`config.mk`:
```
export PLATFORM = asap7
export DESIGN_NAME = seq_subtractor
export DESIGN_NICKNAME = d
export VERILOG_FILES = /design/src/rtl/seq_sub_pkg.sv /design/src/rtl/seq_subtractor_sub_chunk.sv /design/src/rtl/seq_subtractor.sv
export SDC_FILE = /design/constraint.sdc
export NUM_CORES = 1
export LEC_CHECK = 0
export BUFFER_PORTS_ARGS = -buffer_cell BUFx2_ASAP7_75t_R
export CORE_MARGIN = 1.2
export CORE_UTILIZATION = 28
export CORNER = TC
export CTS_BUF_LIST = BUFx16f_ASAP7_75t_R
export CTS_CLUSTER_DIAMETER = 15
export DETAILED_ROUTE_END_ITERATION = 10
export GPL_TIMING_DRIVEN = 1
export PLACE_DENSITY = 0.49
export SYNTH_ARGS = -nofsm -noshare
export SYNTH_HDL_FRONTEND = slang
export SYNTH_HIERARCHICAL = 1
export SYNTH_MINIMUM_KEEP_SIZE = 0
export SYNTH_SLANG_ARGS = --single-unit
```
`constraint.sdc`:
```
# times in ps, capacitances in fF
create_clock -name clk -period 350 [get_ports clk]
set_input_delay 70 -clock clk [delete_from_list [all_inputs] [get_ports clk]]
set_output_delay 70 -clock clk [all_outputs]
set_load 10 [all_outputs]
```
`src/rtl/seq_sub_pkg.sv`:
```
// Shared definitions for the sequential chunked subtractor.
package seq_sub_pkg;

    typedef enum logic [1:0] {
        IDLE = 2'd0,
        BUSY = 2'd1,
        DONE = 2'd2
    } state_t;

    // Counter width for n slices, never narrower than one bit.
    function automatic int unsigned cnt_width(input int unsigned n);
        return (n > 1) ? $clog2(n) : 1;
    endfunction

endpackage

```
`src/rtl/seq_subtractor_sub_chunk.sv`:
```
// One CHUNK-bit slice of a ripple subtractor: diff = a - b - borrow_in.
module sub_chunk #(
    parameter int CHUNK = 4
) (
    input  logic [CHUNK-1:0] i_a,
    input  logic [CHUNK-1:0] i_b,
    input  logic             i_borrow_in,
    output logic [CHUNK-1:0] o_diff,
    output logic             o_borrow_out
);

    logic [CHUNK:0] w_full;

    assign w_full       = {1'b0, i_a} - {1'b0, i_b} - {{CHUNK{1'b0}}, i_borrow_in};
    assign o_diff       = w_full[CHUNK-1:0];
    assign o_borrow_out = w_full[CHUNK];

endmodule

```
`src/rtl/seq_subtractor.sv`:
```
// Multi-cycle subtractor, one CHUNK-bit slice per cycle, valid/ready on both sides.
// Optional macro SEQ_SUBTRACTOR_SAT_EN clamps a negative result to zero.
module seq_subtractor
    import seq_sub_pkg::*;
#(
    parameter int WIDTH = 8,
    parameter int CHUNK = 4
) (
    input  logic             clk,
    input  logic             rst,
    input  logic             in_valid,
    output logic             in_ready,
    input  logic [WIDTH-1:0] a,
    input  logic [WIDTH-1:0] b,
    output logic             out_valid,
    input  logic             out_ready,
    output logic [WIDTH-1:0] diff,
    output logic             borrow
);

    localparam int unsigned N  = WIDTH / CHUNK;
    localparam int unsigned CW = cnt_width(N);
    localparam logic [CW-1:0] LAST = CW'(N - 1);

    if (WIDTH % CHUNK != 0) begin : g_bad_chunk
        $error("seq_subtractor: WIDTH must be a multiple of CHUNK");
    end

    state_t           r_state;
    logic [CW-1:0]    r_cnt;
    logic [WIDTH-1:0] r_a;
    logic [WIDTH-1:0] r_b;
    logic [WIDTH-1:0] r_work;
    logic             r_bin;
    logic [WIDTH-1:0] r_diff;
    logic             r_borrow;

    logic [CHUNK-1:0]       w_dslice;
    logic                   w_bout;
    logic [WIDTH+CHUNK-1:0] w_cat;
    logic [WIDTH-1:0]       w_next_work;

    sub_chunk #(.CHUNK(CHUNK)) u_sub_chunk (
        .i_a          (r_a[CHUNK-1:0]),
        .i_b          (r_b[CHUNK-1:0]),
        .i_borrow_in  (r_bin),
        .o_diff       (w_dslice),
        .o_borrow_out (w_bout)
    );

    // Operands shift right so the active slice is always at the bottom; the
    // result shifts in from the top and is fully aligned after N slices.
    assign w_cat       = {w_dslice, r_work};
    assign w_next_work = w_cat[WIDTH+CHUNK-1:CHUNK];

    always_ff @(posedge clk) begin
        if (rst) begin
            r_state  <= IDLE;
            r_cnt    <= '0;
            r_bin    <= 1'b0;
            r_diff   <= '0;
            r_borrow <= 1'b0;
        end else begin
            case (r_state)
                IDLE: begin
                    if (in_valid) begin
                        r_a     <= a;
                        r_b     <= b;
                        r_bin   <= 1'b0;
                        r_cnt   <= '0;
                        r_state <= BUSY;
                    end
                end
                BUSY: begin
                    r_a    <= r_a >> CHUNK;
                    r_b    <= r_b >> CHUNK;
                    r_work <= w_next_work;
                    r_bin  <= w_bout;
                    r_cnt  <= r_cnt + 1'b1;
                    if (r_cnt == LAST) begin
                        r_borrow <= w_bout;
`ifdef SEQ_SUBTRACTOR_SAT_EN
                        r_diff   <= w_bout ? '0 : w_next_work;
`else
                        r_diff   <= w_next_work;
`endif
                        r_state  <= DONE;
                    end
                end
                DONE: begin
                    if (out_ready) begin
                        r_state <= IDLE;
                    end
                end
                default: r_state <= IDLE;
            endcase
        end
    end

    assign in_ready  = (r_state == IDLE);
    assign out_valid = (r_state == DONE);
    assign diff      = r_diff;
    assign borrow    = r_borrow;

endmodule

```
* Word level (Yosys, flattened, before mapping) *
Cells that the tools add are included.

storage, ports and cells
  bits in registers = 37
  latch bits = 0
  bits in writable memories = 0
  memory bits (read-only) = 0
  word-level logic and storage cells = 35
  memories kept = 0

operators by class
  add/sub/neg operators = 3
  multipliers = 0
  div/mod/pow operators = 0
  $lt $le $gt $ge = 0
  equality and inequality tests = 5
  shift-type cells = 0
  multiplexer cells = 11
  bitwise gates (word level) = 1
  reductions and logical operators = 7

operators with widths
  cell                                            number
  one-hot mux 8 bit (2 select lines)              2
  two-way mux 8 bit                               2
  two-way mux 2 bit                               3
  one-hot mux 2 bit (3 select lines)              1
  AND reduction 2 bit                             3
  AND reduction 3 bit                             2
  subtractor 4 x 4 -> 5 bit                       1
  subtractor 5 x 1 -> 5 bit                       1
  != test 2 bit (second input constant)           2
  one-hot mux 1 bit (2 select lines)              2
  == test 2 x 1 -> 1 bit (second input constant)  1
  == test 2 bit (second input constant)           1
  logical NOT 2 bit                               1
  != test 2 x 1 -> 1 bit (second input constant)  1
  nonzero test 2 bit                              1
  adder 1 bit (second input constant)             1
  two-way mux 1 bit                               1
  inverter 1 bit                                  1

* Depth between registers and ports, before layout *
Gate-level depths: netlist (run 1).

  word-level depth = 3
  mapped depth = 11

* By module *
Netlist (run 1), hierarchy kept.

modules (own cells, without submodules)
  module          instances  cells each  area an instance (um^2)  seq. area each (um^2)
  seq_subtractor  1          151         20.208                   9.623
  sub_chunk       1          14          1.662                    0.000

* Worst setup path before layout (run 1) *
No wires, ideal clock.

  path kind = register -> register
  start = register r_a[0]
  end = register r_borrow, in the netlist borrow
  setup time = 6.8 ps
  data arrival time = 277.0 ps
  required time = 343.2 ps
  setup slack = 66.2 ps
  stages on the path, launching flop included = 12
  clock period less this slack = 283.8 ps
  cell sequence = DFFHQNx1 INVx1 INVx1 FAx1 INVx1 FAx1 INVx4 MAJx2 MAJx2 INVx1 NAND2x1 OA211x2

between the ends
  cells in the longest elaborated chain, start to end = 2

RTL lines
  element                    line                            source
  from (decl)                seq_subtractor.sv:31            logic [WIDTH-1:0] r_a;
  from (signal assigned)     seq_subtractor.sv:75            r_a <= r_a >> CHUNK;
  subtractor 4 x 4 -> 5 bit  seq_subtractor_sub_chunk.sv:14  assign w_full = {1'b0, i_a} - {1'b0, i_b} - {{CHUNK{1'b0}}, i_borrow_in};
  subtractor 5 x 1 -> 5 bit  seq_subtractor_sub_chunk.sv:14
  net w_bout                 seq_subtractor.sv:39            logic w_bout;
  to (signal assigned)       seq_subtractor.sv:81            r_borrow <= w_bout;
  to (decl)                  seq_subtractor.sv:36            logic r_borrow;

The timed path passes the listed nets, and every way through them passes these cells.
A chain may end at the register's enable or synchronous reset.

* Final worst setup path (run 1) *
  start = register r_state[1]
  end = output port out_valid

between the ends
  cells in the longest elaborated chain, start to end = 1

RTL lines
  element                 line                   source
  from (decl)             seq_subtractor.sv:29   state_t r_state;
  from (signal assigned)  seq_subtractor.sv:58   r_state <= IDLE;
  from (signal assigned)  seq_subtractor.sv:71   r_state <= BUSY;
  from (signal assigned)  seq_subtractor.sv:87   r_state <= DONE;
  == test 2 bit           seq_subtractor.sv:101  assign out_valid = (r_state == DONE);
  to (decl)               seq_subtractor.sv:15   output logic out_valid,

Every way passes these cells.

==> run summary, run 1 <==
Io pins: 31
Placement row count: 32
Min cycle time layout: 300 ps
Hold-fix buffers, CTS: 0
Hold Vio Cnt, Final: 0
Die height: 11.2 µm
RSZ-0062 raised after global routing: false
TNS Setup: 0 ps
Cells after DPL: 253
Core Box Area: 75.6 µm²
DRT Pass-1 Iters: 2
Crit share post-route: 85.8%
Least-Margin Pin Slew: 121 ps
Distinct cells, synth: 28
Gr ovfl total: 0
Status: complete, no violations
P&R area growth vs syn: 23.8%
Count leader, synth: INVx1
Pwr/cell area: 14600 nW/µm²
Num CTS Buffers: 5
Gate Count Post-Synth: 165
Post-route ant nets: 0
Worst-Skew Late Latency: 39 ps
Worst vdd ir: 3580 µV
Post-synthesis sequential area ratio: 44.0%
Routed WL: 369 µm
Area leader, netlist: DFFHQNx1
Worst slew margin: 62.2%
H-tree depth: 2
Top cells by area, synth: DFFHQNx1 44%, OA211x2 9.1%, INVx1 6.8%
Sink Count: 33
Hold WC Path Type: in -> reg
DPL Wire Length: 292 µm
Fillers: 385
WP data arrival: 230 ps
Setup Buffers After CTS: 0
Share of cells above drive strength 1: 39.1%
# diodes: 0
Adder-cell share of the synthesized area: 3.07%
CTS tree: built
Simple-Gate Fraction of Synth Area: 11.6%
Final setup fails: 0
Max Freq: 3.33 GHz
#FFs+latches synth: 33
Initial DRC count: 23
Fin cells: 261
Total number of vias: 1380
Clock Pin Slew Worst Setup and Hold Paths: 10 ps
Die Area: 126 µm²
Clock buffer depth: 2
Vias/cell: 5.29
Starting Density: 28.9%
Max-Cap Viols: 0
Post-Syn Area: 21.9 µm²
Root buf cell: BUFx16f
Final #Nets: 218
Largest net degree at the start of global routing: 16
Yosys warning count: 33
Worst EP required: 280 ps
Most instantiated cells after synthesis: 34 x INVx1, 33 x DFFHQNx1, 17 x OA211x2
Fin. max-slew vios: 0
Largest family of logic cells by synthesized area: compound AO/OA/AOI/OAI gates
Asr flop ratio synth: 0%
CP endpoint kind: primary output
DRC: 0
Avg Cell Area, Syn: 0.133 µm²
Syn nets: 187
Die width: 11.2 µm
LEAKAGE: 0.0228 µW
CTS resizes: 0
IO buf count: 30
Global-route wire length before repair: 620 µm
Setup crit start kind: flop
Crit-path max FO: 10
Placer Congestion: 0.511
Avg WL per Cell: 1.41 µm
Compound-Gate Fraction of Synth Area: 26.7%
Final Skew: 2.24 ps
Post-synth top flop: DFFHQNx1
Xor and xnor area share after synthesis: 3.07%
Critical path type: reg -> out
Number of global-route vias before repair: 1344
Synth top area share: 44.0%
GRT Total Usage: 3.88%
final timing paths:
kind | startpoint | end | slack [ps] | cells after the start
setup / recovery | r_state[1]$_SDFFE_PP0P_ | out_valid | 50 | 3
hold / removal | rst | r_state[1]$_SDFFE_PP0P_ | 53 | 2
setup reg to reg | r_a[0]$_DFFE_PP_ | borrow$_SDFFE_PP0P_ | 60 | 11
hold reg to reg | r_b[1]$_DFFE_PP_ | r_b[1]$_DFFE_PP_ | 53 | 1
cells by family (layout without fill, tap and decap cells):
group                      Yosys count  count (layout)
xor gates and xnor gates             4               4
adders and majority gates            4               4
buffers and inverters               46              78
AOI/OAI and AO/OA                   51              51
DFF                                 33              33
and+or+nand+nor                     27              27
routing by layer:
layer | vias up | routed length [µm] | GRT usage (%)
M1 | 597 | - | -
M2 | 713 | 167 | 8.92
M3 | 62 | 144 | 6.40
M4 | 8 | 51 | 3.05
M5 | 0 | 5 | 0.865
M6 | 0 | 0 | 0
M7 | - | 0 | 0
registers in the layout, summed over array words and instances (netlist names):
| name | flops |
|---|---|
| borrow | 1 |
| diff | 8 |
| r_a | 8 |
| r_b | 8 |
| r_bin | 1 |
| r_cnt | 1 |
| r_state | 2 |
| r_work | 4 |
report_power, final:
group / internal [µW] / switching [µW] / total, µW / leakage (µW)
combinational: 43.1 / 49.0 / 92.1 / 0.0128
clock: 99.9 / 46.4 / 146 / 0.00263
sequential: 145 / 12.6 / 158 / 0.00744
total: 288 / 108 / 396 / 0.0228
critical path, cell delays in order (launching register included):
cell and delay, ps:
DFFHQNx1 94, INVx5 29, AND2x2 30, BUFx2 35
metrics by stage:
| stage | total power (µW) | util (%) | setup WS [ps] | area, µm² | hold slack [ps] |
|---|---|---|---|---|---|
| after CTS | 398 | 35.8 | 51.3 | 27.1 | 53.0 |
| after global routing | 409 | 35.8 | 43.2 | 27.1 | 53.7 |
| after floorplan | 241 | - | 66.2 | 21.9 | 51.4 |
| final | 396 | 35.8 | 49.8 | 27.1 | 52.6 |
| after detailed placement | 253 | 33.5 | 60.3 | 25.3 | 53.3 |
| after global placement | 253 | 33.5 | 61.4 | 25.3 | 52.6 |
layout make-up:
cell class              instances  area [µm²]  share of cell area (%)
clock inverters                 3       0.131                   0.485
inverters                      39        1.85                    6.84
repair buffers                 31        2.27                    8.40
multi-input cells              86        9.72                    35.9
flip-flops and latches         33        9.62                    35.5
well taps                      64        1.87                    6.89
clock buffers                   5        1.60                    5.92
cells in the final DEF (no fill, tap or decap), drive strengths merged, types with 5 or more instances in the layout:
master,Yosys,layout
NAND2,6,6
DFFHQN,33,33
INV,39,42
OA211,17,17
AO21,5,5
BUF,7,36
OAI21,8,8
AOI21,8,8
AND2,6,6
AO32,8,8
No activity file was read; power rests on OpenSTA's default activity.
==> inputs of run 2 (changes only) <==
SYNTH_HIERARCHICAL = not set   (was 1)
SYNTH_MINIMUM_KEEP_SIZE = not set   (was 0)
==> run 2 against run 1 <==
  * Clock skew grew 0.56 ps
  * Power decreased by 0.71%
  * Register-to-register slack got worse by 32 ps
==> run summary, run 2 <==
Clock Pin Slew Worst Setup and Hold Paths: 10 ps
Yosys warning count: 1
Min cycle time layout: 322 ps
Global-route wire length before repair: 629 µm
CTS resizes: 0
IO buf count: 30
Die height: 11.2 µm
Pwr/cell area: 14900 nW/µm²
Largest net degree at the start of global routing: 17
Sink Count: 33
Starting Density: 29.5%
Final setup fails: 0
Area leader, netlist: DFFHQNx1
Worst-Skew Late Latency: 40 ps
Most frequent cells in the layout: 33 x DFFHQNx1, 30 x BUFx2, 28 x INVx1
Asr flop ratio synth: 0%
WP data arrival: 356 ps
Setup crit start kind: flop
#FFs+latches synth: 33
Fin. max-slew vios: 0
CP endpoint kind: flop
Core Box Area: 72.8 µm²
Reg2reg setup slack: 28 ps
RSZ-0062 raised after global routing: false
Fin cells: 248
Hold Vio Cnt, Final: 0
Gr ovfl total: 0
Final Skew: 2.80 ps
Most instantiated cells after synthesis: 33 x DFFHQNx1, 28 x INVx1, 17 x OA211x2, 10 x OAI21x1
DRT Pass-1 Iters: 2
Final Power: 393 µW
Hold WC Path Type: in -> reg
Reg-to-reg endpoint: diff[7]$_SDFFE_PP0P_
Hold Path End: borrow$_SDFFE_PP0P_
Num CTS Buffers: 5
Avg Cell Area, Syn: 0.138 µm²
Initial DRC count: 43
WHS Path Cells: 2
DPL Wire Length: 301 µm
Post-synth top flop: DFFHQNx1
Status: complete, no violations
Routed WL: 381 µm
Placer Congestion: 0.494
Clock buffer depth: 2
H-tree depth: 2
Post-route ant nets: 0
Die Area: 124 µm²
P&R area growth vs syn: 23.1%
Share of cells above drive strength 1: 40.3%
Crit share post-route: 92.1%
Avg WL per Cell: 1.54 µm
Die width: 11.2 µm
# diodes: 0
Io pins: 31
CTS tree: built
Pre-CTS WS: 24.3 ps
Hold Startpoint: rst
Worst vdd ir: 4670 µV
Synth top area share: 44.8%
Setup Buffers After CTS: 0
Count leader, synth: DFFHQNx1
Number of global-route vias before repair: 1346
Commonest non-fill, non-tap cell in the layout: DFFHQNx1
Vias/cell: 5.73
Total number of vias: 1421
GRT Total Usage: 4.05%
Least-Margin Pin Slew: 128 ps
Cells after DPL: 240
Post-synthesis sequential area ratio: 44.8%
Worst EP required: 383 ps
Max-Cap Viols: 0
FF-to-FF Start: r_b[0]$_DFFE_PP_
Top cells by area, synth: DFFHQNx1 45%, OA211x2 9.2%, INVx1 5.7%
Worst slew margin: 60.1%
Critical path type: reg -> reg
Root buf cell: BUFx16f
Crit-path max FO: 2
Gate Count Post-Synth: 155
TNS Setup: 0 ps
Max Freq: 3.10 GHz
Hold-fix buffers, CTS: 0
DRC: 0
Setup ws final: 27.8 ps
WHS: 51.3 ps
LEAKAGE: 0.0220 µW
Reg2Reg Depth: 10
Final #Nets: 208
Syn nets: 178
Distinct cells, synth: 25
Placement row count: 31
Post-Syn Area: 21.5 µm²
-- run 2: cell types whose count changed after synthesis, sizes merged, moves of 2 or more --
cell and change:
BUF +2, INV -9, AO21 -4, OA21 +2, NOR2 -3, XNOR2 -2, OAI21 +2, OR2 -4
NAND2 +3
-- run 2: logic make-up (layout without fill, tap and decap cells) --
group / after synthesis / count (layout) / share of synthesized area, %
flip-flops: 33 / 33 / 44.8
AO/OA/AOI/OAI: 52 / 52 / 28.3
AND/OR/NAND/NOR: 24 / 24 / 10.2
adder cells (fa/ha/maj): 5 / 5 / 4.08
XOR/XNOR: 2 / 2 / 1.49
buffers and inverters: 39 / 70 / 11.1
-- run 2: through the flow --
stage,utilization (%),cell area [µm²]
global route,36.3,26.4
floorplan,-,21.5
global placement,33.9,24.6
detailed placement,33.9,24.6
finish,36.3,26.4
CTS,36.3,26.4
-- run 2: per-layer routing --
| metal | global-route usage (%) | wire length [µm] | share of wire [%] |
|---|---|---|---|
| M7 | 0 | 0 | 0 |
| M6 | 0 | 0 | 0 |
| M5 | 1.48 | 11 | 2.9 |
| M4 | 3.02 | 47 | 12 |
| M3 | 7.22 | 164 | 43 |
| M2 | 8.25 | 158 | 41 |
-- run 2: critical path: stages, from the launching register on --
cell	delay, ps
DFFHQNx1	55
INVx1	18
FAx1	25
INVx1	18
FAx1	33
INVx1	20
FAx1	27
XNOR2x2	41
XNOR2x2	31
NAND2x1	9
OA211x2	39
-- run 2: area by class of cell --
type,count,area [µm²]
inverters,30,1.39
clock buffers,5,1.60
fillers,359,46.3
multi-input cells,83,9.46
clock inverters,3,0.175
repair buffers,32,2.36
flip-flops and latches,33,9.62
well taps,62,1.81
-- run 2: where the power goes --
part	total [µW]	leakage, µW	internal (µW)	switching (µW)
Combinational	84.1	0.0119	40.3	43.7
Sequential	160	0.00744	145	15.8
Clock	149	0.00271	100	48.2
Total	393	0.0220	285	108
-- run 2: worst max path at each step --
stage / startpoint / endpoint / cells after the start
3_5_place_dp: r_b[0]$_DFFE_PP_ / diff[7]$_SDFFE_PP0P_ / 10
2_1_floorplan: r_b[0]$_DFFE_PP_ / diff[7]$_SDFFE_PP0P_ / 10
5_1_grt: r_b[0]$_DFFE_PP_ / diff[7]$_SDFFE_PP0P_ / 10
6_report: r_b[0]$_DFFE_PP_ / diff[7]$_SDFFE_PP0P_ / 10
3_3_place_gp: r_b[0]$_DFFE_PP_ / diff[7]$_SDFFE_PP0P_ / 10
4_1_cts: r_b[0]$_DFFE_PP_ / diff[7]$_SDFFE_PP0P_ / 10
==> inputs of run 3 (changes only) <==
PLACE_DENSITY = 0.5   (was 0.49)
clock period = 270 ps   (was 350 ps; I/O delays follow)
==> run 3 against run 2 <==
  * The run now ends with negative setup slack unresolved
  * Setup slack lost 71 ps
  * Cell count is 2.4% higher
  * Flip-flop and latch count stayed put
  * Largest cell class unchanged
  * Critical path depth stayed put
  * Combinational power is 41% higher
  * Critical path type unchanged
  * First-iteration DRC count decreased by 9.3%
  * Sequential share of layout area decreased by 0.71 points
  * Die area unchanged
==> run summary, run 3 (synthesized netlist as in run 2, its figures left out) <==
Critical path type: reg -> reg
Hold-fix buffers, CTS: 0
Setup ws final: -43.5 ps
# diodes: 0
Fin. max-slew vios: 0
Most frequent cells in the layout: 32 x DFFHQNx1, 30 x BUFx2, 28 x INVx1
IO buf count: 30
Pwr/cell area: 19100 nW/µm²
Final Skew: 1.92 ps
Core Box Area: 72.8 µm²
Starting Density: 29.5%
WHS: 37.6 ps
H-tree depth: 2
Status: finished with violations
CP endpoint kind: flop
RSZ-0062 raised after global routing: true
Commonest non-fill, non-tap cell in the layout: DFFHQNx1
Crit share post-route: 116%
Max Freq: 3.19 GHz
Clock Pin Slew Worst Setup and Hold Paths: 9 ps
Placer Congestion: 0.509
Vias/cell: 5.58
Hold Vio Cnt, Final: 0
Number of global-route vias before repair: 1338
Hold WC Path Type: in -> reg
Max-Cap Viols: 0
Least-Margin Pin Slew: 132 ps
Num CTS Buffers: 5
Sink Count: 33
Root buf cell: BUFx16f
Final #Nets: 215
CTS tree: built
Share of cells above drive strength 1: 42.7%
Worst EP required: 301 ps
Total number of vias: 1417
DPL Wire Length: 299 µm
Avg WL per Cell: 1.56 µm
WP data arrival: 345 ps
LEAKAGE: 0.0229 µW
Die height: 11.2 µm
Gr ovfl total: 0
Worst slew margin: 58.7%
Die width: 11.2 µm
Worst-Skew Late Latency: 40 ps
Initial DRC count: 39
GRT Total Usage: 4.17%
Final Power: 514 µW
Failing checks: negative setup slack
Final setup fails: 3
Setup crit start kind: flop
Clock buffer depth: 2
DRT Pass-1 Iters: 3
Io pins: 31
Largest net degree at the start of global routing: 17
DRC: 0
P&R area growth vs syn: 25.7%
Die Area: 124 µm²
Worst vdd ir: 4560 µV
Routed WL: 397 µm
Min cycle time layout: 314 ps
Reg2reg setup slack: -44 ps
Placement row count: 31
Post-route ant nets: 0
Crit-path max FO: 2
Global-route wire length before repair: 649 µm
[run 3: metal layers]
layer | vias up | track usage [%] | wire length, µm | share of wire [%]
M7 | - | 0 | 0 | 0
M6 | 0 | 0 | 0 | 0
M5 | 0 | 1.51 | 10 | 2.5
M4 | 11 | 2.73 | 36 | 9.1
M3 | 45 | 6.85 | 165 | 42
M2 | 771 | 9.54 | 185 | 47
M1 | 590 | - | - | -
[run 3: final cells by class]
| type | instances | area, µm² |
|---|---|---|
| Fill cell | 382 | 45.8 |
| Sequential cell | 33 | 9.64 |
| Multi-Input combinational cell | 83 | 9.46 |
| Timing Repair Buffer | 39 | 2.97 |
| Tap cell | 62 | 1.81 |
| Clock buffer | 5 | 1.60 |
| Inverter | 30 | 1.40 |
| Clock inverter | 2 | 0.102 |
[run 3: worst max-delay path, cell delays in order, from the launching register on]
cell and delay, ps:
DFFHQNx1 56, INVx2 13, FAx1 23, INVx1 19, FAx1 29, INVx1 19
FAx1 26, XNOR2x2 41, XNOR2x2 31, AND4x2 37, AOI21x1 10
[run 3: worst paths after layout]
path                  startpoint             endpoint  depth (start not counted)
max reg2reg     r_b[0]$_DFFE_PP_  r_work[7]$_DFFE_PP_                         10
max             r_b[0]$_DFFE_PP_  r_work[7]$_DFFE_PP_                         10
min reg2reg  r_work[7]$_DFFE_PP_  r_work[7]$_DFFE_PP_                          1
min                          rst  borrow$_SDFFE_PP0P_                          2
[run 3: metrics by stage]
step | setup slack, ps | util, % | instances | TNS, ps | cell area [µm²]
2_1_floorplan | -42.9 | - | 155 | -96.7 | 21.5
3_3_place_gp | -38.6 | 34.7 | 247 | -88.0 | 25.3
3_5_place_dp | -42.5 | 34.7 | 247 | -101 | 25.3
4_1_cts | -44.0 | 37.2 | 255 | -105 | 27.1
5_1_grt | -52.9 | 37.1 | 254 | -134 | 27.0
6_report | -43.5 | 37.1 | 254 | -102 | 27.0
[run 3: power breakdown]
part           internal, µW  switching (µW)  total [µW]
logic                  59.0            59.8         119
registers               188            18.9         207
clock network           129            59.9         189
[run 3: repair_timing]
item / in CTS / in global routing
setup buffers: 1 / 0
gates resized for setup: 1 / 1
endpoints found under the setup margin: 4 / 5
pin swaps: 0 / 5
